==> config.mk <==
export PLATFORM = ihp-sg13g2
export DESIGN_NAME = servo_scan_ctrl
export DESIGN_NICKNAME = d
export VERILOG_FILES = /design/src/rtl/servo_scan_pkg.sv /design/src/rtl/servo_scan_ctrl_timer.sv /design/src/rtl/servo_scan_ctrl.sv
export SDC_FILE = /design/constraint.sdc
export NUM_CORES = 1
export LEC_CHECK = 0
export BUFFER_PORTS_ARGS = -buffer_cell sg13g2_buf_4
export CORE_MARGIN = 25
export CORE_UTILIZATION = 41
export DETAILED_ROUTE_END_ITERATION = 8
export HOLD_SLACK_MARGIN = 0.12
export PLACE_DENSITY = 0.73
export SLEW_MARGIN = 10
export SYNTH_ARGS = -nofsm -noshare
export SYNTH_HDL_FRONTEND = slang
export SYNTH_SLANG_ARGS = --single-unit
==> constraint.sdc <==
create_clock -name clk -period 1.55 [get_ports clk]
set_input_delay 0.2325 -clock clk [delete_from_list [all_inputs] [get_ports clk]]
set_output_delay 0.2325 -clock clk [all_outputs]
set_load 0.01 [all_outputs]
==> src/rtl/servo_scan_pkg.sv <==
// servo_scan_pkg: shared state encoding, position codes and constants for the servo scan sequencer
package servo_scan_pkg;

    typedef enum logic [2:0] {
        ST_IDLE,
        ST_SETTLE,
        ST_TRIG,
        ST_WAIT,
        ST_PARK,
        ST_DONE
    } state_t;

    localparam logic [1:0] POS_P0 = 2'b00;
    localparam logic [1:0] POS_P1 = 2'b01;
    localparam logic [1:0] POS_P2 = 2'b10;

    localparam int DEF_SETTLE_CYCLES  = 30_000_000;
    localparam int DEF_TIMEOUT_CYCLES = 3_000_000;
    localparam int DEF_DIST_W         = 16;

    // Wide all-ones pattern, truncated to the distance width at the point of use
    localparam logic [63:0] DIST_TIMEOUT = '1;

    // Bits needed to hold the larger of the two reload values (count-1), at least one bit
    function automatic int timer_width(input int a, input int b);
        int m;
        m = (a > b) ? a : b;
        return ($clog2(m) < 1) ? 1 : $clog2(m);
    endfunction

endpackage

==> src/rtl/servo_scan_ctrl_timer.sv <==
// scan_timer: loadable down-counter that stops at zero, shared by the settle and timeout phases
module scan_timer #(
    parameter int W = 8
) (
    input  logic         clk,
    input  logic         rst_n,
    input  logic         load,
    input  logic [W-1:0] load_val,
    output logic         zero
);

    logic [W-1:0] cnt_q, cnt_d;

    // Reload has priority; otherwise count down and hold at zero
    always_comb begin
        cnt_d = load ? load_val : ((cnt_q != '0) ? cnt_q - W'(1) : cnt_q);
    end

    // Counter register
    always_ff @(posedge clk or negedge rst_n) begin
        if (!rst_n) cnt_q <= '0;
        else        cnt_q <= cnt_d;
    end

    assign zero = (cnt_q == '0);

endmodule

==> src/rtl/servo_scan_ctrl.sv <==
// servo_scan_ctrl: sweeps the servo over three positions, ranging once at each after it settles
module servo_scan_ctrl
    import servo_scan_pkg::*;
#(
    parameter int SETTLE_CYCLES  = DEF_SETTLE_CYCLES,
    parameter int TIMEOUT_CYCLES = DEF_TIMEOUT_CYCLES,
    parameter int DIST_W         = DEF_DIST_W
) (
    input  logic              clk,
    input  logic              rst_n,
    input  logic              start,
    output logic              busy,
    output logic              done,
    output logic [1:0]        pos,
    output logic              us_trig,
    input  logic              us_done,
    input  logic [DIST_W-1:0] us_dist,
    output logic [DIST_W-1:0] dist_p0,
    output logic [DIST_W-1:0] dist_p1,
    output logic [DIST_W-1:0] dist_p2,
    output logic [2:0]        timeout_flags
);

    localparam int TW = timer_width(SETTLE_CYCLES, TIMEOUT_CYCLES);
    localparam logic [TW-1:0] SETTLE_LOAD  = TW'(SETTLE_CYCLES - 1);
    localparam logic [TW-1:0] TIMEOUT_LOAD = TW'(TIMEOUT_CYCLES - 1);

    state_t            state_q, state_d;
    logic [1:0]        idx_q, idx_d;
    logic [1:0]        pos_q, pos_d;
    logic              busy_q, busy_d;
    logic              done_q, done_d;
    logic              trig_q, trig_d;
    logic [2:0]        flags_q, flags_d;
    logic [DIST_W-1:0] dist_q [3];
    logic [DIST_W-1:0] dist_d [3];
    logic              tmr_load, tmr_zero;
    logic [TW-1:0]     tmr_val;

    scan_timer #(.W(TW)) u_timer (
        .clk      (clk),
        .rst_n    (rst_n),
        .load     (tmr_load),
        .load_val (tmr_val),
        .zero     (tmr_zero)
    );

    // Sequencer next-state: every output is registered, so pulses are set on entry to their state
    always_comb begin
        state_d  = state_q;
        idx_d    = idx_q;
        pos_d    = pos_q;
        busy_d   = busy_q;
        done_d   = 1'b0;
        trig_d   = 1'b0;
        flags_d  = flags_q;
        dist_d   = dist_q;
        tmr_load = 1'b0;
        tmr_val  = SETTLE_LOAD;
        case (state_q)
            ST_IDLE: if (start) begin
                state_d  = ST_SETTLE;
                idx_d    = 2'd0;
                pos_d    = POS_P0;
                busy_d   = 1'b1;
                flags_d  = 3'b000;
                tmr_load = 1'b1;
            end
            ST_SETTLE: if (tmr_zero) begin
                state_d = ST_TRIG;
                trig_d  = 1'b1;
            end
            ST_TRIG: begin
                state_d  = ST_WAIT;
                tmr_load = 1'b1;
                tmr_val  = TIMEOUT_LOAD;
            end
            ST_WAIT: if (us_done || tmr_zero) begin
                for (int i = 0; i < 3; i++) begin
                    if (idx_q == 2'(i)) begin
                        dist_d[i]  = us_done ? us_dist : DIST_W'(DIST_TIMEOUT);
                        flags_d[i] = flags_q[i] | ~us_done;
                    end
                end
                tmr_load = 1'b1;
                state_d  = (idx_q == 2'd2) ? ST_PARK : ST_SETTLE;
                pos_d    = (idx_q == 2'd2) ? POS_P1 : idx_q + 2'd1;
                idx_d    = (idx_q == 2'd2) ? idx_q : idx_q + 2'd1;
            end
            ST_PARK: if (tmr_zero) begin
                state_d = ST_DONE;
                done_d  = 1'b1;
                busy_d  = 1'b0;
            end
            ST_DONE: state_d = ST_IDLE;
            default: state_d = ST_IDLE;
        endcase
    end

    // State and output registers
    always_ff @(posedge clk or negedge rst_n) begin
        if (!rst_n) begin
            state_q <= ST_IDLE;
            idx_q   <= 2'd0;
            pos_q   <= POS_P1;
            busy_q  <= 1'b0;
            done_q  <= 1'b0;
            trig_q  <= 1'b0;
            flags_q <= 3'b000;
            dist_q  <= '{default: '0};
        end else begin
            state_q <= state_d;
            idx_q   <= idx_d;
            pos_q   <= pos_d;
            busy_q  <= busy_d;
            done_q  <= done_d;
            trig_q  <= trig_d;
            flags_q <= flags_d;
            dist_q  <= dist_d;
        end
    end

    assign busy          = busy_q;
    assign done          = done_q;
    assign pos           = pos_q;
    assign us_trig       = trig_q;
    assign dist_p0       = dist_q[0];
    assign dist_p1       = dist_q[1];
    assign dist_p2       = dist_q[2];
    assign timeout_flags = flags_q;

endmodule

==> results.toml, run 1 <==
[clock_network]
cts.sinks = 86
clk_pin_slew_ns = 0.03
htreeDepth = 4
clockRootBuffer = "buf_4"
cts_tree = "done"
cts_buffers = 17
clk_latency_ns = 0.34
cts_buffer_depth = 2

[sta]
rsz0062_at_grt = "no"
period_minus_slack_ns = 1.43
worst_pin_slew_ns = 0.274
period_share = 0.922
slew_headroom = 0.891
setup_viol = 0
drv_slew = 0
tns_ns = 0
hold_violations = 0
drv_fanout = 1
max_clock_freq_mhz = 700
hold_ws_ns = 0.173
skew_ns = 0.00576

[placed_design]
gp_congestion = 0.540
port_buffers = 75
dp_hpwl_mm = 10.7
placed_area_sq_um = 8140

[pwr]
p_sw_frac = 0.168
ir_drop_mv = 3.03
p_per_area_nw_per_um2 = 537
p_comb_frac = 0.062
p_leak_nw = 516
p_clk_frac = 0.285
p_int_w = 0.00398
netSwitchingPower_w = 0.000802
seq_power_share = 0.653

[grt]
grt_use_metal4 = 0
metal2_usage = 0.155
grt_max_degree = 17
grt_util_metal3 = 0.0992
grt_pass1_wl_mm = 22.0
first_global_vias = 3298
grt_usage = 0.0621
gr-total-overflow = 0
antenna_found_initial = 0
grt.busiest_layer = "Metal2"

[finish]
layout-drive-gt1-share = 0.225
nets = 531
area_delta_synth_final_pct = 29.5
fin_area_sq_um = 8900
final_common_cell = "dfrbpq_1"
antenna_cells = 0
final_core_util = 0.555
final_cell_mix = "86 x dfrbpq_1, 77 x buf_4, 63 x inv_1"

[setup_path]
critPathTopFamily = "simple AND/OR/NAND/NOR gates"
worst-path-stages = 8
slowest_stage = "and4_2"
critPathBufInv = 2
crit_chain = "nor4_2, nor2b_2, and4_2, o21ai_1, buf_4, buf_1, a21oi_1, a21o_1"
worstSetupPathType = "flop to flop"
ff2ff_setup_slack_ns = 0.12
crit_path_max_fanout = 7
worstReg2RegStart = "u_timer.cnt_q[17]"
start_kind = "flop"
max_stage_delay_ns = 0.24
ff2ff_path_depth = 8
reg2reg_to = "dist_p0[4]"
arrival_ns = 1.65
worst_ep_required_time_ns = 1.77
crit_path_end_kind = "flop"

[worst_hold_path]
hp-start = "us_done"
hold-path-endpoint = "timeout_flags[2]"
hp-class = "primary input to flop"
whs_path_depth = 4

[synthesis]
ys_seq_area_frac = 0.613
synth_area_sq_um = 6880
synth_seq_cells = 86
synth_cell_types = 33
yosys_warnings = 1
synth_cells = 366
synth_area_per_cell_sq_um = 18.8
syn-num-nets = 386

[status]
violations = "max-fanout violations"
status = "finished, violations left"

[route]
num_vias = 3099
avgViaCountPerCell = 5.97
antenna_left = 0
drt_pass1_iterations = 4
wl_per_cell_um = 26.9
finalWirelength_mm = 14.0
remaining_drc_errors = 0
drtIter0Drc = 168

[floorplanning]
placementRows = 33
start_util = 0.429
die_w_um = 180
die_area_sq_um = 32200
core_sq_um = 16000
taps = 0
die_h_um = 180
ioPinCount = 76

[run]
maxCapViolCount = 0
-- repair_timing --
action | 4_1_cts | 5_1_grt
resized for setup | 0 | 5
endpoints found under the hold margin | 30 | 0
setup buffers | 0 | 6
hold buffers | 16 | 0
endpoints found under the setup margin | 0 | 38
-- per-layer routing --
layer	part of all wire	routed length, um
Metal4	0.023	326
Metal2	0.52	7260
Metal5	0	0
Metal3	0.46	6380
-- synth_stat cells --
library cell	number	area share
dfrbpq_1	86	0.61
inv_1	53	0.042
a22oi_1	34	0.054
a21oi_1	23	0.030
o21ai_1	22	0.029
a21o_1	20	0.037
nand2_1	17	0.018
nor2_1	15	0.016
xnor2_1	11	0.023
nand3_1	9	0.012
nor3_1	9	0.012
buf_1	7	0.0074
nor4_1	7	0.011
buf_2	6	0.0079
xor2_1	6	0.013
buf_4	5	0.011
nand2b_1	5	0.0066
and2_1	4	0.0053
nor2b_2	4	0.0074
nor2b_1	3	0.0040
nor3_2	3	0.0071
nor4_2	3	0.0095
and3_1	2	0.0037
nand2_2	2	0.0032
or2_1	2	0.0026
a21oi_2	1	0.0021
a221oi_1	1	0.0021
and3_2	1	0.0018
and4_1	1	0.0021
nand2b_2	1	0.0021
nand3b_1	1	0.0018
nand4_1	1	0.0016
or3_1	1	0.0018
-- cell type report --
type	count	area, sq um
fillers	830	7140
flip-flops and latches	86	4210
multi-input cells	209	2200
repair buffers	144	1760
clock buffers	17	392
inverters	53	288
clock inverters	10	54.4
-- power by group through the flow --
stage / registers [W] / clock network, W / logic, W
final: 0.00312 / 0.00136 / 0.000297
after global routing: 0.00313 / 0.00149 / 0.000334
after CTS: 0.00312 / 0.00140 / 0.000296
after detailed placement: 0.00315 / 0 / 0.000265
after global placement: 0.00314 / 0 / 0.000258
after floorplan: 0.00312 / 0 / 0.000163
-- stage by stage --
step / instances / total power [W] / setup WS, ns
after floorplan: 366 / 0.00329 / 0.323
after global placement: 470 / 0.00340 / 0.114
after detailed placement: 470 / 0.00341 / 0.0693
after CTS: 513 / 0.00482 / 0.0369
after global routing: 519 / 0.00496 / 0.00140
final: 519 / 0.00478 / 0.121
-- logic make-up after synthesis --
logic type,count (synthesis),synth area share
flops,86,0.613
simple gates,91,0.129
compound gates,101,0.154
buf+inv,71,0.0678
xor+xnor,17,0.0359
-- worst reg2reg max path: stages (launching register included) --
cell      delay, ns
dfrbpq_1       0.21
nor4_2         0.19
nor2b_2        0.19
and4_2         0.25
o21ai_1        0.08
buf_4          0.10
buf_1          0.13
a21oi_1        0.09
a21o_1         0.08
-- state kept, by name (all words and copies together), names as in the netlist --
register,cells
pos,2
idx_q,2
done,1
busy,1
dist_p2,16
timeout_flags,3
u_timer.cnt_q,25
state_q,3
dist_p0,16
us_trig,1
dist_p1,16
-- worst max path at each step --
stage,from,end,slack [ns]
after floorplan,u_timer.cnt_q[20],dist_p1[10],0.32
after global placement,u_timer.cnt_q[20],dist_p0[4],0.11
after detailed placement,u_timer.cnt_q[20],u_timer.cnt_q[16],0.07
after CTS,u_timer.cnt_q[20],u_timer.cnt_q[16],0.04
after global routing,u_timer.cnt_q[17],u_timer.cnt_q[16],0.001
final,u_timer.cnt_q[17],dist_p0[4],0.12
Note: power is estimated with default switching activity, not from simulation.
==> run 2, diff against run 1 <==
--- a/config.mk
+++ b/config.mk
@@ -6,9 +6,11 @@
 export NUM_CORES = 1
 export LEC_CHECK = 0
 export BUFFER_PORTS_ARGS = -buffer_cell sg13g2_buf_4
+export CORE_ASPECT_RATIO = 1.25
 export CORE_MARGIN = 25
 export CORE_UTILIZATION = 41
 export DETAILED_ROUTE_END_ITERATION = 8
+export GPL_TIMING_DRIVEN = 0
 export HOLD_SLACK_MARGIN = 0.12
 export PLACE_DENSITY = 0.73
 export SLEW_MARGIN = 10
==> run 2 against run 1 <==
The flow still finishes with violations (max-fanout violations). Clock power is 68% higher. Global-route usage is 0.19 points higher. Sequential cell count stayed put. Via count is 0.65% higher. Sequential power hardly changed. Combinational power is 7.4% lower. Utilization is 1.4 points higher. Cell area is 3.0% higher. Hold slack worse by 0.027 ns. Routed wire length is 8.8% higher. Final cell count is 1.7% lower. Die area is 0.25% higher. Critical endpoint is now state_q[1]. Largest power group unchanged.
==> results.toml, run 2 (synthesis gave the netlist of run 1 again) <==
[clock_network]
cts_buffers = 17
clockRootBuffer = "buf_8"
cts_tree = "done"
cts_buffer_depth = 2
htreeDepth = 4
clk_latency_ns = 0.29
clk_pin_slew_ns = 0.03
cts.sinks = 86

[floorplanning]
ioPinCount = 76
placementRows = 37
die_w_um = 166
core_sq_um = 16100
die_area_sq_um = 32300
taps = 0
die_h_um = 195
start_util = 0.427

[grt]
grt_pass1_wl_mm = 23.3
antenna_found_initial = 0
first_global_vias = 3326
grt_max_degree = 17
gr-total-overflow = 0
grt_usage = 0.0640

[placed_design]
pre_cts_ws_ns = -0.262
placed_cells = 471
dp_hpwl_mm = 11.3
gp_congestion = 0.530
port_buffers = 75

[setup_path]
slowest_stage = "and4_2"
crit_chain = "nor4_2, nor2b_2, and4_2, buf_2, buf_1, nand2_1, a221oi_1"
crit_path_end_kind = "flop"
worst_ep_required_time_ns = 1.70
crit_path_max_fanout = 8
max_stage_delay_ns = 0.22
arrival_ns = 1.63
start_kind = "flop"
critPathBufInv = 2
worstSetupPathType = "flop to flop"
critPathTopFamily = "simple AND/OR/NAND/NOR gates"

[route]
wl_metal4_um = 483
metal2Wirelength_mm = 8.24
wl_per_cell_um = 29.8
antenna_left = 0
drtIter0Drc = 169
drt_pass1_iterations = 4
top_layer_used = "Metal4"
remaining_drc_errors = 0
finalWirelength_mm = 15.2
num_vias = 3119
metal3_length_mm = 6.47
avgViaCountPerCell = 6.12

[finish]
largest_reg_flops = 25
nets = 522
largest-register = "u_timer.cnt_q"
stdcell_count = 510
area_delta_synth_final_pct = 33.3
layout-drive-gt1-share = 0.275
final_common_cell = "dfrbpq_1"
antenna_cells = 0
final_cell_mix = "84 x dfrbpq_1, 83 x buf_4, 63 x inv_1"

[worst_hold_path]
hp-class = "primary input to flop"

[sta]
rsz0062_at_grt = "no"
drv_slew = 0
worst_pin_slew_ns = 0.264
setup_viol = 0
period_share = 0.952
drv_fanout = 1
hold_ws_ns = 0.147
slew_headroom = 0.895
skew_ns = 0.00467
max_clock_freq_mhz = 678
hold_violations = 0
setup_ws_ns = 0.0746
period_minus_slack_ns = 1.48

[status]
status = "finished, violations left"
violations = "max-fanout violations"

[run]
maxCapViolCount = 0

[pwr]
p_per_area_nw_per_um2 = 621
ir_drop_mv = 5.70
p_leak_nw = 512
-- run 2: changes by cell type in the layout (fill, tap and decap cells not counted), sizes merged --
| cell | previous run | this run |
|---|---|---|
| buf | 145 | 152 |
| dlygate4sd3 | 16 | 0 |
-- run 2: worst register-to-register path, delay by kind of cell (launching register included) --
family | cells | stage delay [ns]
simple gates | 4 | 0.68
flops | 1 | 0.21
compound gates | 1 | 0.16
buf+inv | 2 | 0.29
-- run 2: layer usage --
layer   vias up  global-route usage
Metal3       70              0.0982
Metal2     1457               0.163
Metal5        -                   0
Metal4        0             0.00231
Metal1     1592                   -
-- run 2: final timing paths --
check                                  start           endpoint  slack (ns)  depth (start not counted)
hold / removal                    us_dist[4]         dist_p2[4]        0.15                          3
hold reg to reg                   dist_p2[0]         dist_p2[0]        0.29                          2
max in group asynchronous              rst_n         dist_p2[2]        0.51                          5
min in group asynchronous              rst_n  u_timer.cnt_q[23]        0.30                          2
setup / recovery           u_timer.cnt_q[20]         state_q[1]        0.07                          7
setup reg to reg           u_timer.cnt_q[20]         state_q[1]        0.07                          7
-- run 2: repair_timing --
item / in CTS / in global routing
gates resized for setup: 9 / 15
hold buffers: 0 / 0
endpoints found under the setup margin: 60 / 65
pin swaps: 3 / 6
setup buffers: 8 / 5
-- run 2: report_power, final --
group          internal, W  switching [W]  total [W]
combinational     0.000133       0.000142   0.000275
clock              0.00156       0.000722    0.00228
sequential         0.00303       0.000101    0.00313
total              0.00473       0.000964    0.00569
-- run 2: through the flow --
stage / TNS [ns] / utilization / total power (W) / area [sq um]
after CTS: 0 / 0.563 / 0.00570 / 9060
after detailed placement: -4.62 / 0.508 / 0.00340 / 8180
after global placement: 0 / 0.494 / 0.00337 / 7970
after global routing: 0 / 0.569 / 0.00585 / 9170
after floorplan: 0 / - / 0.00329 / 6880
final: 0 / 0.569 / 0.00569 / 9170
-- run 2: area by class of cell --
class,instances,area (sq um)
Fill cell,816,6940
Sequential cell,86,4220
Multi-Input combinational cell,209,2250
Timing Repair Buffer,118,1440
Clock buffer,17,749
Inverter,53,288
Buffer,17,171
Clock inverter,10,54.4
==> run 3, diff against run 2 <==
--- a/config.mk
+++ b/config.mk
@@ -13,6 +13,7 @@
 export GPL_TIMING_DRIVEN = 0
 export HOLD_SLACK_MARGIN = 0.12
 export PLACE_DENSITY = 0.73
+export RECOVER_POWER = 50
 export SLEW_MARGIN = 10
 export SYNTH_ARGS = -nofsm -noshare
 export SYNTH_HDL_FRONTEND = slang
==> constraint.sdc (replaced) <==
create_clock -name clk -period 1.55 [get_ports clk]
set_input_delay 0.2325 -clock clk [delete_from_list [all_inputs] [get_ports clk]]
set_output_delay 0.2325 -clock clk [all_outputs]
set_load 0.005 [all_outputs]
==> run 3 against run 2 <==
The run still ends with max-fanout violations unresolved. Sequential power barely moved. Via count increased by 0.74%. Critical path depth is the same. Sequential cell count did not move.
==> results.toml, run 3 (synthesis gave the netlist of run 1 again) <==
[placed_design]
placed_area_sq_um = 8180
port_buffers = 75
pre_cts_ws_ns = -0.262
gp_congestion = 0.530
dp_hpwl_mm = 11.3
placed_cells = 471

[floorplanning]
die_area_sq_um = 32300
taps = 0
start_util = 0.427
core_sq_um = 16100
placementRows = 37
ioPinCount = 76
die_h_um = 195
die_w_um = 166

[finish]
antenna_cells = 0
stdcell_count = 510
largest-register = "u_timer.cnt_q"
area_delta_synth_final_pct = 32.5
final_common_cell = "dfrbpq_1"
fin_area_sq_um = 9110
fill_cells = 822
largest_reg_flops = 25
nets = 522
layout-drive-gt1-share = 0.163
final_core_util = 0.565
final_cell_mix = "84 x dfrbpq_1, 63 x inv_1, 49 x dlygate4sd2_1"

[clock_network]
clk_latency_ns = 0.29
htreeDepth = 4
cts_buffers = 17
clockRootBuffer = "buf_8"
cts.sinks = 86
postCtsHoldBufs = 0
cts_buffer_depth = 2
cts_tree = "done"
clk_pin_slew_ns = 0.03

[sta]
hold_violations = 0
rsz0062_at_grt = "no"
setup_ws_ns = 0.0758
period_share = 0.951
tns_ns = 0
max_clock_freq_mhz = 678
slew_headroom = 0.895
worst_pin_slew_ns = 0.264
setup_viol = 0
skew_ns = 0.00464
period_minus_slack_ns = 1.47
drv_slew = 0
drv_fanout = 1

[route]
drt_pass1_iterations = 4
avgViaCountPerCell = 6.16
finalWirelength_mm = 15.4
metal3_length_mm = 6.60
wl_per_cell_um = 30.2
remaining_drc_errors = 0
drtIter0Drc = 207
metal2Wirelength_mm = 8.35
wl_metal4_um = 430
num_vias = 3142
antenna_left = 0

[setup_path]
crit_chain = "nor4_2, nor2b_2, and4_2, buf_2, buf_1, nand2_1, a221oi_1"
worstSetupPathType = "flop to flop"
max_stage_delay_ns = 0.22
slowest_stage = "and4_2"
arrival_ns = 1.63
critPathBufInv = 2
critPathTopFamily = "simple AND/OR/NAND/NOR gates"
worst_ep_required_time_ns = 1.70
crit_path_max_fanout = 8
start_kind = "flop"
crit_path_end_kind = "flop"

[grt]
grt_pass1_wl_mm = 23.3
first_global_vias = 3326
grt_max_degree = 17
antenna_found_initial = 0
grt_usage = 0.0640
gr-total-overflow = 0

[pwr]
p_per_area_nw_per_um2 = 625
ir_drop_mv = 5.70
p_leak_nw = 506

[status]
status = "finished, violations left"
violations = "max-fanout violations"

[run]
maxCapViolCount = 0

[worst_hold_path]
hp-class = "primary input to flop"
==> run 3: cell count changes in the layout (fill, tap and decap cells not counted), sizes merged <==
cell	previous run	this run
buf	152	103
dlygate4sd2	0	49
==> run 3: routing by layer <==
layer / global-route usage / vias to the layer above / share of wire
Metal1: - / 1592 / -
Metal3: 0.0982 / 78 / 0.43
Metal2: 0.163 / 1472 / 0.54
Metal4: 0.00231 / 0 / 0.028
Metal5: 0 / - / 0
==> run 3: where the power goes <==
group / internal [W] / switching, W
sequential: 0.00303 / 0.000101
clock: 0.00156 / 0.000722
combinational: 0.000133 / 0.000141
total: 0.00473 / 0.000964
==> run 3: final cells by class <==
class,instances,area (sq um),share of cell area
clock inverters,10,54.4,0.00597
clock buffers,17,749,0.0823
multi-input cells,209,2250,0.247
inverters,53,288,0.0317
plain buffers,17,171,0.0187
repair buffers,118,1380,0.151
flip-flops and latches,86,4220,0.463
==> run 3: through the flow <==
step	hold WS, ns	power, W
3_5_place_dp	0.279	0.00340
4_1_cts	0.127	0.00570
5_1_grt	0.132	0.00584
3_3_place_gp	0.275	0.00337
6_report	0.147	0.00569
2_1_floorplan	0.269	0.00329
==> run 3: what timing repair did <==
item / in CTS / in global routing
gates resized for setup: 9 / 15
setup endpoints to repair: 60 / 65
setup buffers: 8 / 5
pin swaps: 3 / 6
==> run 3: path summary, 6_finish.rpt <==
check                           slack [ns]  depth (start not counted)               from                 to
worst max register to register        0.08                          7  u_timer.cnt_q[20]         state_q[1]
worst max-delay path                  0.08                          7  u_timer.cnt_q[20]         state_q[1]
worst min register to register        0.28                          2         dist_p2[0]         dist_p2[0]
max in group asynchronous             0.41                          5              rst_n         dist_p2[2]
min in group asynchronous             0.41                          2              rst_n  u_timer.cnt_q[23]
worst min-delay path                  0.15                          3         us_dist[4]         dist_p2[4]
==> run 3: tightest hold or removal path, cell delays in order <==
cell and delay, ns:
buf_4 0.06, inv_1 0.05, a22oi_1 0.06
